===== config.mk =====
export PLATFORM = asap7
export DESIGN_NAME = sram_arbiter
export DESIGN_NICKNAME = d
export VERILOG_FILES = /design/src/rtl/sram_arbiter.sv
export SDC_FILE = /design/constraint.sdc
export NUM_CORES = 1
export LEC_CHECK = 0
export BUFFER_PORTS_ARGS = -buffer_cell BUFx2_ASAP7_75t_R
export CORE_UTILIZATION = 58
export CORNER = BC
export CTS_BUF_LIST = BUFx8_ASAP7_75t_R BUFx16f_ASAP7_75t_R
export CTS_CLUSTER_DIAMETER = 5
export DETAILED_ROUTE_END_ITERATION = 10
export GPL_ROUTABILITY_DRIVEN = 0
export PLACE_DENSITY = 0.88
export RECOVER_POWER = 50
export SYNTH_ARGS = -nofsm -noshare
export SYNTH_HDL_FRONTEND = slang
export SYNTH_SLANG_ARGS = --single-unit

===== constraint.sdc =====
# times in ps, capacitances in fF
create_clock -name clk -period 600 [get_ports clk]
set_input_delay 30 -clock clk [delete_from_list [all_inputs] [get_ports clk]]
set_output_delay 30 -clock clk [all_outputs]
set_load 5 [all_outputs]

===== src/rtl/sram_arbiter.sv =====
// Two-port round-robin arbiter in front of a single spi_sram controller.
// Write bursts are streamed into the controller FIFO before the command is
// issued; read bursts are drained from the controller FIFO after it reports
// done. All outputs are registered and only one command is ever outstanding.
module sram_arbiter #(
    parameter int unsigned MAX_LEN = 16
) (
    input  logic        clk,
    input  logic        rst,
    input  logic [1:0]  req,
    input  logic [1:0]  req_write,
    input  logic [47:0] req_addr,
    input  logic [11:0] req_len,
    input  logic [15:0] wdata,
    input  logic [1:0]  wdata_valid,
    output logic [1:0]  wdata_ready,
    output logic [7:0]  rdata,
    output logic [1:0]  rdata_valid,
    output logic [1:0]  req_done,
    output logic [1:0]  req_err,
    input  logic        sram_done,
    output logic [7:0]  sram_data_in,
    output logic        sram_data_in_valid,
    input  logic [7:0]  sram_data_out,
    output logic        sram_data_out_read,
    input  logic        sram_data_out_empty,
    output logic        sram_write_cmd,
    output logic        sram_read_cmd,
    output logic [5:0]  sram_read_cmd_size,
    output logic [23:0] sram_address
);

    localparam logic [5:0] MaxLen = 6'(MAX_LEN);

    typedef enum logic [3:0] {
        StInit,
        StIdle,
        StLoad,
        StFlush,
        StIssue,
        StSettle,
        StWait,
        StDrain,
        StDone
    } state_e;

    state_e      state_q;
    logic        last_grant_q;
    logic        gnt_q;
    logic        write_q;
    logic [5:0]  len_q;
    logic [5:0]  cnt_q;   // bytes accepted in LOAD, pops issued in DRAIN
    logic [5:0]  rcnt_q;  // read bytes returned to the owner
    logic        pop_q;   // a pop was issued last cycle, data is valid now

    logic        gnt_next;
    logic [1:0]  next_oh;
    logic [1:0]  gnt_oh;
    logic        cand_write;
    logic [5:0]  cand_len;
    logic [23:0] cand_addr;
    logic        cand_bad;
    logic [7:0]  wbyte;
    logic        accept;

    // Arbitration choice and per-owner input selection
    always_comb begin
        gnt_next = 1'b0;
        if (req == 2'b11) begin
            gnt_next = ~last_grant_q;
        end else if (req[1]) begin
            gnt_next = 1'b1;
        end
        next_oh    = gnt_next ? 2'b10 : 2'b01;
        cand_write = req_write[gnt_next];
        cand_len   = gnt_next ? req_len[11:6] : req_len[5:0];
        cand_addr  = gnt_next ? req_addr[47:24] : req_addr[23:0];
        cand_bad   = (cand_len == 6'd0) || (cand_len > MaxLen);
        gnt_oh     = gnt_q ? 2'b10 : 2'b01;
        wbyte      = gnt_q ? wdata[15:8] : wdata[7:0];
        accept     = |(wdata_valid & wdata_ready & gnt_oh);
    end

    // Control FSM with registered outputs
    always_ff @(posedge clk) begin
        if (rst) begin
            state_q            <= StInit;
            last_grant_q       <= 1'b1;
            gnt_q              <= 1'b0;
            write_q            <= 1'b0;
            len_q              <= '0;
            cnt_q              <= '0;
            rcnt_q             <= '0;
            pop_q              <= 1'b0;
            wdata_ready        <= '0;
            rdata              <= '0;
            rdata_valid        <= '0;
            req_done           <= '0;
            req_err            <= '0;
            sram_data_in       <= '0;
            sram_data_in_valid <= 1'b0;
            sram_data_out_read <= 1'b0;
            sram_write_cmd     <= 1'b0;
            sram_read_cmd      <= 1'b0;
            sram_read_cmd_size <= '0;
            sram_address       <= '0;
        end else begin
            // Strobes default low; states that need them re-assert each cycle
            wdata_ready        <= '0;
            rdata_valid        <= '0;
            req_done           <= '0;
            req_err            <= '0;
            sram_data_in_valid <= 1'b0;
            sram_data_out_read <= 1'b0;
            sram_write_cmd     <= 1'b0;
            sram_read_cmd      <= 1'b0;
            pop_q              <= sram_data_out_read;

            unique case (state_q)
                StInit: begin
                    // Controller signals done once its own init sequence ends
                    if (sram_done) begin
                        state_q <= StIdle;
                    end
                end

                StIdle: begin
                    if (|req) begin
                        gnt_q        <= gnt_next;
                        last_grant_q <= gnt_next;
                        write_q      <= cand_write;
                        len_q        <= cand_len;
                        cnt_q        <= '0;
                        rcnt_q       <= '0;
                        if (cand_bad) begin
                            state_q  <= StDone;
                            req_done <= next_oh;
                            req_err  <= next_oh;
                        end else begin
                            sram_address <= cand_addr;
                            if (cand_write) begin
                                state_q     <= StLoad;
                                wdata_ready <= next_oh;
                            end else begin
                                state_q            <= StIssue;
                                sram_read_cmd      <= 1'b1;
                                sram_read_cmd_size <= cand_len;
                            end
                        end
                    end
                end

                StLoad: begin
                    if (accept) begin
                        sram_data_in       <= wbyte;
                        sram_data_in_valid <= 1'b1;
                        cnt_q              <= cnt_q + 6'd1;
                        if (cnt_q + 6'd1 == len_q) begin
                            state_q <= StFlush;
                        end else begin
                            wdata_ready <= gnt_oh;
                        end
                    end else begin
                        wdata_ready <= gnt_oh;
                    end
                end

                StFlush: begin
                    // Last push is visible this cycle; command follows it
                    state_q        <= StIssue;
                    sram_write_cmd <= 1'b1;
                end

                StIssue: begin
                    state_q <= StSettle;
                end

                StSettle: begin
                    // sram_done may still be high from before the command
                    state_q <= StWait;
                end

                StWait: begin
                    if (sram_done) begin
                        if (write_q) begin
                            state_q  <= StDone;
                            req_done <= gnt_oh;
                        end else begin
                            state_q <= StDrain;
                            cnt_q   <= '0;
                            rcnt_q  <= '0;
                        end
                    end
                end

                StDrain: begin
                    if (!sram_data_out_empty && (cnt_q < len_q)) begin
                        sram_data_out_read <= 1'b1;
                        cnt_q              <= cnt_q + 6'd1;
                    end
                    if (pop_q) begin
                        rdata       <= sram_data_out;
                        rdata_valid <= gnt_oh;
                        rcnt_q      <= rcnt_q + 6'd1;
                        if (rcnt_q + 6'd1 == len_q) begin
                            req_done <= gnt_oh;
                            state_q  <= StDone;
                        end
                    end
                end

                StDone: begin
                    // req_done is visible this cycle; owner drops req by IDLE
                    state_q <= StIdle;
                end

                default: begin
                    state_q <= StInit;
                end
            endcase
        end
    end

endmodule


# Yosys cells after proc, flatten, opt, wreduce, memory -nomap -nowiden
# Cells that the tools add are included.
[word_totals]
ff_bits = 84
in_bits = 94
out_inout_bits = 58
[op_classes]
add_sub_neg = 2
magnitude_cmp = 3
eq_ne = 20
mux = 45
bitwise_logic = 10
reduce_logical = 22
[op_table]
columns = ["cell", "count"]
rows = [
  ["6-bit 2-to-1 mux", 7],
  ["4-bit 2-to-1 mux", 9],
  ["4-bit one-hot mux with 9 select lines", 1],
  ["2-bit 2-to-1 mux", 13],
  ["24-bit 2-to-1 mux", 1],
  ["6-bit one-hot mux with 4 select lines", 1],
  ["2-bit != test, second input constant", 9],
  ["6-bit one-hot mux with 3 select lines", 1],
  ["4-bit by 3-bit equality test with 1-bit output, second input constant", 4],
  ["6-bit by 1-bit adder with 6-bit output, second input constant", 2],
  ["6-bit equality test", 2],
  ["2-bit OR reduction", 5],
  ["4-bit by 2-bit equality test with 1-bit output, second input constant", 2],
  ["1-bit 2-to-1 mux", 8],
  ["8-bit 2-to-1 mux", 1],
  ["1-bit inverter", 8],
  ["7-bit AND reduction", 1],
  ["6-bit by 5-bit greater-than comparator with 1-bit output, second input constant", 1],
  ["6-bit zero test", 1],
  ["6-bit < comparator", 1],
  ["2-bit one-hot mux with 3 select lines", 1],
  ["2-bit AND reduction", 3],
  ["6-bit AND reduction", 1],
  ["5-bit AND reduction", 1],
  ["other kinds (17)", 18],
]

# Depth between registers and ports, before layout
# Gate-level depths: netlist of run 1.
[depth]
depth_word = 8
depth_mapped = 10
depth_no_buf = 7

# Worst setup path after synthesis of run 1
# OpenSTA, ideal clock, no wires.
[synth_timing]
path_kind = "register to register"
startpoint = "register state_q[3]"
endpoint = "register sram_address[10]"
setup_ps = 15.2
arrival_ps = 218.1
required_ps = 584.8
path_slack_ps = 366.7
stages_incl_launch_ff = 11
n_path_buf = 4
cell_sequence = "DFFHQNx1 > BUFx4f > INVx1 > OR3x1 > AO21x1 > BUFx3 > OR3x2 > BUFx6f > BUFx6f > NAND2x1 > OA211x2"
[synth_via]
elab_chain_len = 2
[synth_lines]
columns = ["element", "line_no", "text"]
rows = [
  ["start, declared", "47", "state_e state_q;"],
  ["start signal, assigned", "87", "state_q <= StInit;"],
  ["start signal, assigned", "123", "state_q <= StIdle;"],
  ["start signal, assigned", "136", "state_q <= StDone;"],
  ["4-bit by 1-bit equality test with 1-bit output", "119", "unique case (state_q)"],
  ["3-bit AND reduction (no line)", "n/a", ""],
  ["end signal, assigned", "140", "sram_address <= cand_addr;"],
  ["end, declared", "30", "output logic [23:0] sram_address"],
]
# No other way between the ends.
# A chain may end at the register's enable or synchronous reset.

# Worst setup path after layout of run 1
[layout_timing]
startpoint = "register last_grant_q"
endpoint = "register wdata_ready[1]"
[layout_via]
elab_chain_len = 8
[layout_lines]
columns = ["element", "line_no", "text"]
rows = [
  ["start, declared", "48", "logic last_grant_q;"],
  ["start signal, assigned", "130", "last_grant_q <= gnt_next;"],
  ["1-bit inverter *", "70", "gnt_next = ~last_grant_q;"],
  ["1-bit 2-to-1 mux *", "69", "if (req == 2'b11) begin"],
  ["6-bit 2-to-1 mux or 1-bit 2-to-1 mux (tied branches)", "76, 75", ""],
  ["6-bit by 5-bit greater-than comparator with 1-bit output, or another cell as far along", "78", "cand_bad = (cand_len == 6'd0) || (cand_len > MaxLen);"],
  ["1-bit logical OR or 2-bit 2-to-1 mux (tied branches)", "78, 141", ""],
  ["2-bit 2-to-1 mux *", "135", "if (cand_bad) begin"],
  ["2-bit 2-to-1 mux *", "128", "if (|req) begin"],
  ["2-bit one-hot mux with 2 select lines *", "119", ""],
  ["end signal, assigned", "143", "wdata_ready <= next_oh;"],
  ["end signal, assigned", "161", "wdata_ready <= gnt_oh;"],
  ["end signal, assigned", "164", "wdata_ready <= gnt_oh;"],
  ["end, declared", "16", "output logic [1:0] wdata_ready,"],
]
# Mark *: on every way between the ends. The rest lies on a longest branch, timed or not. The select of a mux whose other input is x is not followed.

==> results of run 1 <==
## metal layers
metal / global-route usage [%] / routed length [um]
M7: 0 / 0
M4: 5.77 / 194
M5: 4.82 / 94
M2: 21.9 / 505
M3: 21.4 / 700
M6: 0 / 0
## per-stage QoR
| step | instances | power, W | hold WS (ps) | area (um2) |
|---|---|---|---|---|
| 4_1_cts | 780 | 0.000764 | 6.97 | 80.9 |
| 3_3_place_gp | 764 | 0.000595 | 36.8 | 78.6 |
| 5_1_grt | 780 | 0.000786 | 5.80 | 80.9 |
| 2_1_floorplan | 575 | 0.000563 | 34.0 | 68.9 |
| 3_5_place_dp | 764 | 0.000601 | 37.2 | 78.6 |
| 6_report | 780 | 0.000765 | 7.68 | 80.9 |
## cells by family after synthesis
kind of cell	count (synthesis)	share of synthesized area, %
simple gates	171	22.8
flops	84	35.6
fa+ha+maj	1	0.191
buf+inv	131	10.9
compound gates	172	26.8
xor+xnor	16	3.77
## critical path, cell delays in order, from the launching register on
cell                  delay [ps]
DFFHQNx1_ASAP7_75t_R          41
INVx1_ASAP7_75t_R             15
AO21x1_ASAP7_75t_R            82
AO21x1_ASAP7_75t_R            33
XOR2x2_ASAP7_75t_R            26
OR3x2_ASAP7_75t_R             81
OA33x2_ASAP7_75t_R            60
NOR2x1_ASAP7_75t_R             8
## cell usage after synthesis (2+ instances only)
cell,count
BUFx4f_ASAP7_75t_R,3
XNOR2x2_ASAP7_75t_R,12
AO21x1_ASAP7_75t_R,71
BUFx6f_ASAP7_75t_R,4
BUFx3_ASAP7_75t_R,9
XNOR2x1_ASAP7_75t_R,2
OR3x1_ASAP7_75t_R,21
DFFHQNx1_ASAP7_75t_R,84
XOR2x2_ASAP7_75t_R,2
AND3x1_ASAP7_75t_R,15
NOR3x1_ASAP7_75t_R,3
NAND2x1_ASAP7_75t_R,47
AND2x2_ASAP7_75t_R,50
AOI211x1_ASAP7_75t_R,2
OR5x1_ASAP7_75t_R,3
BUFx2_ASAP7_75t_R,26
OA33x2_ASAP7_75t_R,2
AO32x1_ASAP7_75t_R,2
AND4x1_ASAP7_75t_R,6
OA211x2_ASAP7_75t_R,67
OR3x2_ASAP7_75t_R,2
OAI22x1_ASAP7_75t_R,2
OR4x1_ASAP7_75t_R,5
OA21x2_ASAP7_75t_R,6
OAI21x1_ASAP7_75t_R,7
AOI21x1_ASAP7_75t_R,8
OR2x2_ASAP7_75t_R,3
INVx1_ASAP7_75t_R,89
NOR2x1_ASAP7_75t_R,11
## area by class of cell
| type | count | area, um2 |
|---|---|---|
| Fill cell | 612 | 36.3 |
| Inverter | 89 | 3.89 |
| Tap cell | 80 | 2.33 |
| Clock buffer | 11 | 1.92 |
| Sequential cell | 84 | 24.5 |
| Clock inverter | 5 | 0.423 |
| Timing Repair Buffer | 151 | 11.0 |
| Multi-Input combinational cell | 360 | 36.9 |
## path summary, 6_finish.rpt
check              endpoint  cells past startpoint               start
max          wdata_ready[1]                      7        last_grant_q
min                rdata[4]                      2    sram_data_out[4]
max reg2reg  wdata_ready[1]                      7        last_grant_q
min reg2reg           pop_q                      1  sram_data_out_read
## registers in the layout, indices dropped and copies added (netlist names), 2 cells and up
signal              cells
state_q                 4
len_q                   6
req_err                 2
wdata_ready             2
sram_address           24
rdata                   8
sram_data_in            8
sram_read_cmd_size      6
rcnt_q                  6
req_done                2
rdata_valid             2
cnt_q                   6
## cells in the final DEF (no fill, tap or decap), types with 3 or more instances in the layout
cell / n
NOR3x1_ASAP7_75t_R: 3
DFFHQNx1_ASAP7_75t_R: 84
BUFx2_ASAP7_75t_R: 151
BUFx8_ASAP7_75t_R: 11
OA21x2_ASAP7_75t_R: 6
OR4x1_ASAP7_75t_R: 5
AND3x1_ASAP7_75t_R: 15
XNOR2x2_ASAP7_75t_R: 12
OA211x2_ASAP7_75t_R: 67
OR3x1_ASAP7_75t_R: 21
INVx1_ASAP7_75t_R: 89
AND4x1_ASAP7_75t_R: 6
NOR2x1_ASAP7_75t_R: 11
INVx3_ASAP7_75t_R: 3
AO21x1_ASAP7_75t_R: 71
AOI21x1_ASAP7_75t_R: 8
OAI21x1_ASAP7_75t_R: 7
OR5x1_ASAP7_75t_R: 3
AND2x2_ASAP7_75t_R: 50
OR2x2_ASAP7_75t_R: 3
NAND2x1_ASAP7_75t_R: 47
## power by group
| part | switching [W] | internal [W] | total (W) |
|---|---|---|---|
| registers | 0.0000356 | 0.000256 | 0.000292 |
| clock network | 0.0000803 | 0.0000878 | 0.000168 |
| logic | 0.000152 | 0.000153 | 0.000305 |
==> impl_metrics.prom, run 1 <==
# TYPE chip_impl_metric gauge
chip_impl_info{name="run_status",value="finished, final reports clean"} 1
chip_impl_metric{name="drv_cap",unit=""} 0
chip_impl_metric{name="crit_path_max_fanout",unit=""} 57
chip_impl_metric{name="synth_cells",unit=""} 575
chip_impl_metric{name="wirelength",unit="mm"} 1.50
chip_impl_info{name="critical_path_class",value="flop to flop"} 1
chip_impl_metric{name="static-leakage-power",unit="nW"} 52.4
chip_impl_metric{name="preCtsSetupSlack",unit="ps"} 228
chip_impl_info{name="cts_tree",value="done"} 1
chip_impl_metric{name="drtAntennaViolNets",unit=""} 0
chip_impl_metric{name="post_route_cells_drive_above_1_share",unit="%"} 45.6
chip_impl_metric{name="wire_per_inst",unit="um"} 1.92
chip_impl_metric{name="synth-async-reset-ratio",unit="%"} 0
chip_impl_info{name="worstHoldPathType",value="input pin to flop"} 1
chip_impl_metric{name="syn_area",unit="um2"} 68.9
chip_impl_metric{name="tritoncts.num_buffers",unit=""} 9
chip_impl_info{name="setup.worst_path.start_class",value="flop"} 1
chip_impl_metric{name="floorplan.core_area",unit="um2"} 117
chip_impl_info{name="synth_ff_type",value="DFFHQNx1_ASAP7_75t_R"} 1
chip_impl_metric{name="post_cts.resized_instances",unit=""} 0
chip_impl_metric{name="timing_worst_slew_pin_value",unit="ps"} 265
chip_impl_metric{name="report.final.slew_viol_count",unit=""} 0
chip_impl_metric{name="count_of_input_and_output_buffers",unit=""} 151
chip_impl_metric{name="vias_per_cell",unit=""} 7.00
chip_impl_metric{name="globalRouteOverflowTotal",unit=""} 0
chip_impl_metric{name="final_setup_viols",unit=""} 0
chip_impl_metric{name="syn2layout_area_growth",unit="%"} 17.5
chip_impl_metric{name="pin_count_of_the_biggest_net_entering_global_routing",unit=""} 66
chip_impl_metric{name="first_iter_violations",unit=""} 205
chip_impl_metric{name="ant_diodes",unit=""} 0
chip_impl_metric{name="ctsHtreeMaxLevel",unit=""} 3
chip_impl_info{name="clk_root_buffer_cell",value="BUFx8_ASAP7_75t_R"} 1
chip_impl_metric{name="totalNegativeSetupSlack",unit="ps"} 0
chip_impl_metric{name="cts_hold_buffers",unit=""} 0
chip_impl_metric{name="detailed_place_hpwl",unit="mm"} 1.15
chip_impl_metric{name="clock_path_buffers",unit=""} 2
chip_impl_metric{name="detailed_route_via_count",unit=""} 5463
chip_impl_metric{name="grt_util_all_layers",unit="%"} 10.9
chip_impl_metric{name="yosysSeqAreaShare",unit="%"} 35.6
chip_impl_metric{name="detail_route.first_pass.iterations",unit=""} 4
chip_impl_info{name="critical_path_end_type",value="flop"} 1
chip_impl_metric{name="critical_path_arrival",unit="ps"} 402
chip_impl_metric{name="timing.fmax",unit="MHz"} 2720
chip_impl_metric{name="worstPathRequired",unit="ps"} 634
chip_impl_metric{name="yosys_warnings",unit=""} 1
chip_impl_metric{name="clkSinkCount",unit=""} 84
chip_impl_info{name="rsz_0062_raised_after_global_routing",value="no"} 1
chip_impl_metric{name="floorplan.rows",unit=""} 40
chip_impl_metric{name="finalHoldViolCount",unit=""} 0
chip_impl_metric{name="postSynthNetCount",unit=""} 669
chip_impl_metric{name="timing.final.crit_period",unit="ps"} 368
chip_impl_metric{name="floorplan.die.width",unit="um"} 12.9
chip_impl_metric{name="initial_core_utilization",unit="%"} 58.8
chip_impl_metric{name="via_count_of_the_first_global_routing_pass",unit=""} 5283
chip_impl_info{name="netlist.top_cell.by_area",value="DFFHQNx1_ASAP7_75t_R"} 1
chip_impl_metric{name="postLayoutSetupSlackWorst",unit="ps"} 232
chip_impl_metric{name="drc",unit=""} 0
chip_impl_metric{name="latest_clock_arrival_within_the_worst_skew_pair",unit="ps"} 41
chip_impl_metric{name="regToRegSetupSlack",unit="ps"} 232
chip_impl_metric{name="area_of_the_die",unit="um2"} 166
chip_impl_info{name="synth.top_cells.by_area",value="DFFHQNx1_ASAP7_75t_R, OA211x2_ASAP7_75t_R, AO21x1_ASAP7_75t_R, AND2x2_ASAP7_75t_R, NAND2x1_ASAP7_75t_R"} 1
chip_impl_metric{name="boundaryPins",unit=""} 152
chip_impl_metric{name="synth_area_per_cell",unit="um2"} 0.120
chip_impl_metric{name="num-nets-final",unit=""} 789
chip_impl_metric{name="clock_skew",unit="ps"} 2.64
chip_impl_metric{name="ir_worst_vdd",unit="V"} 0.00539
chip_impl_metric{name="path_clk_slew",unit="ps"} 13
chip_impl_metric{name="synth.distinct_cells",unit=""} 40
chip_impl_metric{name="final_core_occ",unit="%"} 69.1
chip_impl_metric{name="wire_length_of_the_first_global_routing_pass",unit="mm"} 2.36
chip_impl_metric{name="synth.ff_latch_count",unit=""} 84
chip_impl_metric{name="postCtsSetupRepairBufs",unit=""} 0
chip_impl_metric{name="power_density",unit="nW/um2"} 9450
chip_impl_metric{name="die_h",unit="um"} 12.9
chip_impl_metric{name="slew-limit-headroom",unit="%"} 17.3
chip_impl_metric{name="final_min_period_over_clock_period",unit="%"} 61.3
chip_impl_metric{name="synth_top_cell_area_share",unit="%"} 35.6
Note: power is estimated with default switching activity, not from simulation.
==> inputs of run 2 (changes only) <==
--- a/config.mk
+++ b/config.mk
@@ -6,13 +6,13 @@
 export NUM_CORES = 1
 export LEC_CHECK = 0
 export BUFFER_PORTS_ARGS = -buffer_cell BUFx2_ASAP7_75t_R
-export CORE_UTILIZATION = 58
+export CORE_UTILIZATION = 49
 export CORNER = BC
 export CTS_BUF_LIST = BUFx8_ASAP7_75t_R BUFx16f_ASAP7_75t_R
 export CTS_CLUSTER_DIAMETER = 5
 export DETAILED_ROUTE_END_ITERATION = 10
 export GPL_ROUTABILITY_DRIVEN = 0
-export PLACE_DENSITY = 0.88
+export PLACE_DENSITY = 0.79
 export RECOVER_POWER = 50
 export SYNTH_ARGS = -nofsm -noshare
 export SYNTH_HDL_FRONTEND = slang
==> constraint.sdc (replaced) <==
# times in ps, capacitances in fF
create_clock -name clk -period 316 [get_ports clk]
set_input_delay 15.8 -clock clk [delete_from_list [all_inputs] [get_ports clk]]
set_output_delay 15.8 -clock clk [all_outputs]
set_load 5 [all_outputs]
==> run 2 against run 1 <==
  * Combinational power grew 94%
  * Worst hold slack lost 2.3 ps
  * First-iteration DRC count shrank 13%
  * Die area grew 15%
  * Power grew 96%
  * Clock power grew 110%
  * Cell count grew 3.5%
  * Highest routed layer unchanged
  * Cell area grew 2.7%
  * Critical path depth grew 1
  * Setup slack lost 190 ps
  * Critical path type unchanged
  * Clock skew shrank 0.13 ps
  * Wire length grew 3.5%
  * Largest cell class unchanged
==> impl_metrics.prom, run 2 (synthesis results as in run 1) <==
# TYPE chip_impl_metric gauge
chip_impl_metric{name="placement.cell_area",unit="um2"} 79.6
chip_impl_metric{name="pin_count_of_the_biggest_net_entering_global_routing",unit=""} 43
chip_impl_metric{name="globalRouteOverflowTotal",unit=""} 0
chip_impl_metric{name="drv_cap",unit=""} 0
chip_impl_metric{name="die_h",unit="um"} 13.9
chip_impl_metric{name="static-leakage-power",unit="nW"} 54.3
chip_impl_metric{name="floorplan.die.width",unit="um"} 13.9
chip_impl_metric{name="totalNegativeSetupSlack",unit="ps"} 0
chip_impl_metric{name="slew-limit-headroom",unit="%"} 68.4
chip_impl_metric{name="latest_clock_arrival_within_the_worst_skew_pair",unit="ps"} 42
chip_impl_metric{name="p_int",unit="W"} 0.000976
chip_impl_metric{name="place.detailed.instances",unit=""} 779
chip_impl_metric{name="floorplan.core_area",unit="um2"} 137
chip_impl_metric{name="detail_route.first_pass.iterations",unit=""} 4
chip_impl_metric{name="finished_cell_area",unit="um2"} 83.1
chip_impl_metric{name="final_min_period_over_clock_period",unit="%"} 86.0
chip_impl_metric{name="critical_path_arrival",unit="ps"} 301
chip_impl_metric{name="post_route_cells_drive_above_1_share",unit="%"} 47.2
chip_impl_metric{name="clock_skew",unit="ps"} 2.51
chip_impl_metric{name="boundaryPins",unit=""} 152
chip_impl_metric{name="drc",unit=""} 0
chip_impl_info{name="critical_path_end_type",value="flop"} 1
chip_impl_info{name="layout.cells.most_common",value="BUFx2_ASAP7_75t_R"} 1
chip_impl_metric{name="wire_per_inst",unit="um"} 1.92
chip_impl_metric{name="ctsHtreeMaxLevel",unit=""} 3
chip_impl_info{name="reg_top3",value="sram_address: 24 flops, rdata: 8 flops, sram_data_in: 8 flops"} 1
chip_impl_info{name="rsz_0062_raised_after_global_routing",value="no"} 1
chip_impl_metric{name="finalHoldViolCount",unit=""} 0
chip_impl_metric{name="timing.final.crit_period",unit="ps"} 272
chip_impl_metric{name="worstPathRequired",unit="ps"} 345
chip_impl_info{name="worstHoldPathType",value="input pin to flop"} 1
chip_impl_info{name="setup.worst_path.start_class",value="flop"} 1
chip_impl_metric{name="power_density",unit="nW/um2"} 18000
chip_impl_metric{name="floorplan.rows",unit=""} 43
chip_impl_metric{name="filler_instances",unit=""} 734
chip_impl_metric{name="regToRegSetupSlack",unit="ps"} 44
chip_impl_metric{name="ant_diodes",unit=""} 0
chip_impl_metric{name="final-instance-count-excl-fill",unit=""} 807
chip_impl_metric{name="wire_length_of_the_first_global_routing_pass",unit="mm"} 2.46
chip_impl_metric{name="final_core_occ",unit="%"} 60.6
chip_impl_metric{name="switching_share",unit="%"} 34.8
chip_impl_metric{name="clock_power_share",unit="%"} 23.8
chip_impl_metric{name="fin_hold_ws",unit="ps"} 5.42
chip_impl_metric{name="final_setup_viols",unit=""} 0
chip_impl_metric{name="first_iter_violations",unit=""} 178
chip_impl_metric{name="area_of_the_die",unit="um2"} 192
chip_impl_metric{name="postCtsSetupRepairBufs",unit=""} 0
chip_impl_metric{name="count_of_input_and_output_buffers",unit=""} 151
chip_impl_metric{name="detailed_route_via_count",unit=""} 5590
chip_impl_metric{name="detailed_place_hpwl",unit="mm"} 1.19
chip_impl_metric{name="seqPwrFrac",unit="%"} 36.6
chip_impl_info{name="critical_path_class",value="flop to flop"} 1
chip_impl_metric{name="grt_util_all_layers",unit="%"} 9.80
chip_impl_metric{name="timing_worst_slew_pin_value",unit="ps"} 101
chip_impl_metric{name="ir_worst_vdd",unit="V"} 0.00543
chip_impl_metric{name="tritoncts.num_buffers",unit=""} 9
chip_impl_metric{name="timing.fmax",unit="MHz"} 3680
chip_impl_metric{name="crit_path_max_fanout",unit=""} 15
chip_impl_metric{name="syn2layout_area_growth",unit="%"} 20.7
chip_impl_metric{name="path_clk_slew",unit="ps"} 14
chip_impl_metric{name="initial_core_utilization",unit="%"} 50.2
chip_impl_metric{name="cts_hold_buffers",unit=""} 12
chip_impl_metric{name="num-nets-final",unit=""} 810
chip_impl_info{name="run_status",value="finished, final reports clean"} 1
chip_impl_metric{name="drtAntennaViolNets",unit=""} 0
chip_impl_metric{name="clock_path_buffers",unit=""} 2
chip_impl_metric{name="clkSinkCount",unit=""} 84
chip_impl_info{name="top_register",value="sram_address"} 1
chip_impl_metric{name="combinational_cell_fraction_of_total_power",unit="%"} 39.6
chip_impl_info{name="cts_tree",value="done"} 1
chip_impl_metric{name="via_count_of_the_first_global_routing_pass",unit=""} 5388
chip_impl_info{name="mostFrequentLayoutCells",value="BUFx2_ASAP7_75t_R, INVx1_ASAP7_75t_R, DFFHQNx1_ASAP7_75t_R"} 1
chip_impl_info{name="clk_root_buffer_cell",value="BUFx8_ASAP7_75t_R"} 1
chip_impl_metric{name="vias_per_cell",unit=""} 6.93
chip_impl_metric{name="switching_power_of_the_nets",unit="W"} 0.000521
chip_impl_metric{name="largest_reg_flops",unit=""} 24
chip_impl_metric{name="report.final.slew_viol_count",unit=""} 0
chip_impl_metric{name="wirelength",unit="mm"} 1.55
chip_impl_metric{name="post_cts.resized_instances",unit=""} 0
run 2: cell types whose count changed in the layout (fill, tap and decap cells not counted):
| cell | delta |
|---|---|
| BUFx2_ASAP7_75t_R | +14 |
| BUFx3_ASAP7_75t_R | +6 |
| BUFx16f_ASAP7_75t_R | +2 |
| BUFx8_ASAP7_75t_R | -2 |
| INVx5_ASAP7_75t_R | -2 |
| INVx6_ASAP7_75t_R | +2 |
| BUFx6f_ASAP7_75t_R | +1 |
run 2: stage by stage:
stage	worst slack (ps)	power, W
after floorplan	82.7	0.00107
after global placement	52.0	0.00114
after detailed placement	46.6	0.00115
after CTS	49.3	0.00150
after global routing	36.6	0.00154
final	44.3	0.00150
run 2: worst max-delay path, cell delays in order (launching register included):
cell                  delay, ps
DFFHQNx1_ASAP7_75t_R         53
BUFx2_ASAP7_75t_R            30
INVx1_ASAP7_75t_R            14
AND2x2_ASAP7_75t_R           20
AND3x1_ASAP7_75t_R           44
NAND2x1_ASAP7_75t_R          42
AO21x1_ASAP7_75t_R           26
AO21x1_ASAP7_75t_R           17
AOI21x1_ASAP7_75t_R           8
run 2: power by group through the flow:
| stage | combinational, W | clock [W] | sequential, W |
|---|---|---|---|
| detailed placement | 0.000587 | 0 | 0.000560 |
| global placement | 0.000578 | 0 | 0.000560 |
| floorplan | 0.000536 | 0 | 0.000533 |
| finish | 0.000593 | 0.000357 | 0.000548 |
| CTS | 0.000593 | 0.000361 | 0.000547 |
| global route | 0.000616 | 0.000373 | 0.000551 |
run 2: worst paths after layout:
check | start | endpoint | depth (start not counted)
min reg2reg | sram_data_out_read | pop_q | 1
max reg2reg | state_q[0] | rcnt_q[2] | 8
max | state_q[0] | rcnt_q[2] | 8
min | sram_data_out[7] | rdata[7] | 3
run 2: area by class of cell:
class | count | area, um2 | share of cell area, %
inverter | 89 | 3.89 | 4.68
tap | 86 | 2.51 | 3.02
multi-input combinational | 360 | 36.9 | 44.4
sequential | 84 | 24.5 | 29.5
timing repair buffer | 172 | 12.7 | 15.3
clock inverter | 5 | 0.452 | 0.544
clock buffer | 11 | 2.22 | 2.67
run 2: layer usage:
metal	vias up	routed length, um	global-route usage (%)
M1	2218	-	-
M3	432	717	18.9
M2	2837	529	19.6
M4	103	191	4.55
M7	-	0	0
M5	0	109	5.14
M6	0	0	0
==> inputs of run 3 (changes only) <==
--- a/config.mk
+++ b/config.mk
@@ -13,7 +13,6 @@
 export DETAILED_ROUTE_END_ITERATION = 10
 export GPL_ROUTABILITY_DRIVEN = 0
 export PLACE_DENSITY = 0.79
-export RECOVER_POWER = 50
 export SYNTH_ARGS = -nofsm -noshare
 export SYNTH_HDL_FRONTEND = slang
 export SYNTH_SLANG_ARGS = --single-unit
==> run 3 against run 2 <==
  * Global-route usage unchanged
  * Maximum frequency is 0.19% higher
  * Setup slack better by 0.51 ps
  * Sequential cell count unchanged
  * Cell count did not move
  * Largest power group unchanged
  * Critical endpoint is now sram_address[20]
  * Worst hold slack better by 0.072 ps
  * Utilization hardly changed
  * Cell area about the same
  * Largest cell class unchanged
==> impl_metrics.prom, run 3 (synthesis results as in run 1) <==
# TYPE chip_impl_metric gauge
chip_impl_info{name="cts_tree",value="done"} 1
chip_impl_metric{name="post_route_cells_drive_above_1_share",unit="%"} 47.2
chip_impl_metric{name="critical_path_arrival",unit="ps"} 305
chip_impl_metric{name="finalHoldViolCount",unit=""} 0
chip_impl_info{name="layout.cells.most_common",value="BUFx2_ASAP7_75t_R"} 1
chip_impl_metric{name="timing_worst_slew_pin_value",unit="ps"} 101
chip_impl_metric{name="totalNegativeSetupSlack",unit="ps"} 0
chip_impl_metric{name="power_density",unit="nW/um2"} 18000
chip_impl_metric{name="ir_worst_vdd",unit="V"} 0.00545
chip_impl_metric{name="latest_clock_arrival_within_the_worst_skew_pair",unit="ps"} 42
chip_impl_metric{name="postLayoutSetupSlackWorst",unit="ps"} 44.8
chip_impl_metric{name="pin_count_of_the_biggest_net_entering_global_routing",unit=""} 43
chip_impl_metric{name="path_clk_slew",unit="ps"} 14
chip_impl_metric{name="area_of_the_die",unit="um2"} 192
chip_impl_metric{name="timing.fmax",unit="MHz"} 3690
chip_impl_metric{name="static-leakage-power",unit="nW"} 54.3
chip_impl_info{name="hold_start",value="sram_data_out[7]"} 1
chip_impl_metric{name="clkSinkCount",unit=""} 84
chip_impl_metric{name="largest_reg_flops",unit=""} 24
chip_impl_metric{name="grt_util_all_layers",unit="%"} 9.80
chip_impl_metric{name="report.final.slew_viol_count",unit=""} 0
chip_impl_metric{name="syn2layout_area_growth",unit="%"} 20.7
chip_impl_info{name="worst_r2r_startpoint",value="last_grant_q"} 1
chip_impl_metric{name="vias_per_cell",unit=""} 6.95
chip_impl_info{name="run_status",value="finished, final reports clean"} 1
chip_impl_metric{name="globalRouteOverflowTotal",unit=""} 0
chip_impl_metric{name="via_count_of_the_first_global_routing_pass",unit=""} 5388
chip_impl_metric{name="timing.final.crit_period",unit="ps"} 271
chip_impl_metric{name="count_of_input_and_output_buffers",unit=""} 151
chip_impl_metric{name="drtAntennaViolNets",unit=""} 0
chip_impl_metric{name="boundaryPins",unit=""} 152
chip_impl_metric{name="regToRegSetupSlack",unit="ps"} 45
chip_impl_info{name="reg_top3",value="sram_address: 24 flops, rdata: 8 flops, sram_data_in: 8 flops"} 1
chip_impl_info{name="rsz_0062_raised_after_global_routing",value="no"} 1
chip_impl_metric{name="filler_instances",unit=""} 732
chip_impl_info{name="critical_path_class",value="flop to flop"} 1
chip_impl_info{name="clk_root_buffer_cell",value="BUFx8_ASAP7_75t_R"} 1
chip_impl_metric{name="place.detailed.instances",unit=""} 779
chip_impl_metric{name="crit_path_max_fanout",unit=""} 37
chip_impl_info{name="setup.worst_path.start_class",value="flop"} 1
chip_impl_metric{name="floorplan.core_area",unit="um2"} 137
chip_impl_metric{name="first_iter_violations",unit=""} 157
chip_impl_metric{name="floorplan.die.width",unit="um"} 13.9
chip_impl_metric{name="die_h",unit="um"} 13.9
chip_impl_metric{name="ctsHtreeMaxLevel",unit=""} 3
chip_impl_metric{name="final_setup_viols",unit=""} 0
chip_impl_metric{name="detailed_place_hpwl",unit="mm"} 1.19
chip_impl_metric{name="drv_cap",unit=""} 0
chip_impl_info{name="worstHoldPathType",value="input pin to flop"} 1
chip_impl_metric{name="min_path_cells",unit=""} 3
chip_impl_info{name="reg2reg_to",value="sram_address[20]"} 1
chip_impl_info{name="mostFrequentLayoutCells",value="BUFx2_ASAP7_75t_R, INVx1_ASAP7_75t_R, DFFHQNx1_ASAP7_75t_R"} 1
chip_impl_metric{name="slew-limit-headroom",unit="%"} 68.4
chip_impl_metric{name="final-instance-count-excl-fill",unit=""} 807
chip_impl_metric{name="final_min_period_over_clock_period",unit="%"} 85.8
chip_impl_metric{name="fin_hold_ws",unit="ps"} 5.49
chip_impl_info{name="destination_of_the_worst_hold_path",value="rdata[7]"} 1
chip_impl_metric{name="seq_area",unit="um2"} 24.5
chip_impl_metric{name="wirelength",unit="mm"} 1.55
chip_impl_metric{name="floorplan.rows",unit=""} 43
chip_impl_metric{name="tritoncts.num_buffers",unit=""} 9
chip_impl_metric{name="preCtsSetupSlack",unit="ps"} 46.6
chip_impl_metric{name="clock_skew",unit="ps"} 2.52
chip_impl_metric{name="worstPathRequired",unit="ps"} 350
chip_impl_info{name="top_register",value="sram_address"} 1
chip_impl_metric{name="finished_cell_area",unit="um2"} 83.2
chip_impl_metric{name="multi_input_area",unit="um2"} 36.9
chip_impl_metric{name="drc",unit=""} 0
chip_impl_metric{name="ant_diodes",unit=""} 0
chip_impl_metric{name="num-nets-final",unit=""} 810
chip_impl_metric{name="clock_path_buffers",unit=""} 2
chip_impl_metric{name="wire_per_inst",unit="um"} 1.92
chip_impl_metric{name="reg2regPathDepth",unit=""} 8
chip_impl_metric{name="detailed_route_via_count",unit=""} 5605
chip_impl_metric{name="initial_core_utilization",unit="%"} 50.2
chip_impl_metric{name="wire_length_of_the_first_global_routing_pass",unit="mm"} 2.46
chip_impl_info{name="critical_path_end_type",value="flop"} 1
chip_impl_metric{name="detail_route.first_pass.iterations",unit=""} 4
chip_impl_metric{name="placement.cell_area",unit="um2"} 79.6
-- run 3: cell count changes in the layout (fill, tap and decap cells not counted) --
cell / delta
BUFx3_ASAP7_75t_R: +2
BUFx2_ASAP7_75t_R: -2
-- run 3: worst max-delay path by stage --
stage	startpoint	endpoint
after floorplan	state_q[3]	sram_address[10]
after global placement	last_grant_q	sram_address[15]
after detailed placement	last_grant_q	sram_address[14]
after CTS	last_grant_q	sram_address[14]
after global routing	last_grant_q	sram_address[14]
final	last_grant_q	sram_address[20]
-- run 3: metrics by stage --
step	util [%]	total power (W)
2_1_floorplan	-	0.00107
3_3_place_gp	58.0	0.00114
3_5_place_dp	58.0	0.00115
4_1_cts	60.6	0.00150
5_1_grt	60.6	0.00154
6_report	60.6	0.00150
-- run 3: critical path: stages (launching register included) --
cell and delay (ps):
DFFHQNx1_ASAP7_75t_R 42, INVx1_ASAP7_75t_R 13, AO21x1_ASAP7_75t_R 31, AO21x1_ASAP7_75t_R 25
XOR2x2_ASAP7_75t_R 25, OR3x2_ASAP7_75t_R 47, BUFx6f_ASAP7_75t_R 34, NAND2x1_ASAP7_75t_R 13
OA211x2_ASAP7_75t_R 21
-- run 3: final cells by class --
type                            count  share of cell area [%]
Clock buffer                       11                    2.66
Clock inverter                      5                   0.543
Inverter                           89                    4.68
Multi-Input combinational cell    360                    44.3
Sequential cell                    84                    29.5
Tap cell                           86                    3.02
Timing Repair Buffer              172                    15.3
-- run 3: what timing repair did --
action / in CTS / in global routing
setup buffers: 0 / 0
resized for setup: 0 / 0
hold endpoints to repair: 15 / 0
hold buffers: 12 / 0
-- run 3: routing by layer --
metal / global-route usage, % / vias to the layer above / wire [um]
M3: 18.9 / 428 / 720
M4: 4.55 / 102 / 189
M7: 0 / - / 0
M5: 5.14 / 0 / 110
M1: - / 2218 / -
M6: 0 / 0 / 0
M2: 19.6 / 2857 / 530
-- run 3: power by group --
group / total [W] / switching (W) / internal, W / leakage [nW]
sequential: 0.000548 / 0.0000612 / 0.000487 / 13.8
combinational: 0.000595 / 0.000300 / 0.000295 / 38.2
clock: 0.000357 / 0.000161 / 0.000196 / 2.36
total: 0.00150 / 0.000522 / 0.000978 / 54.3
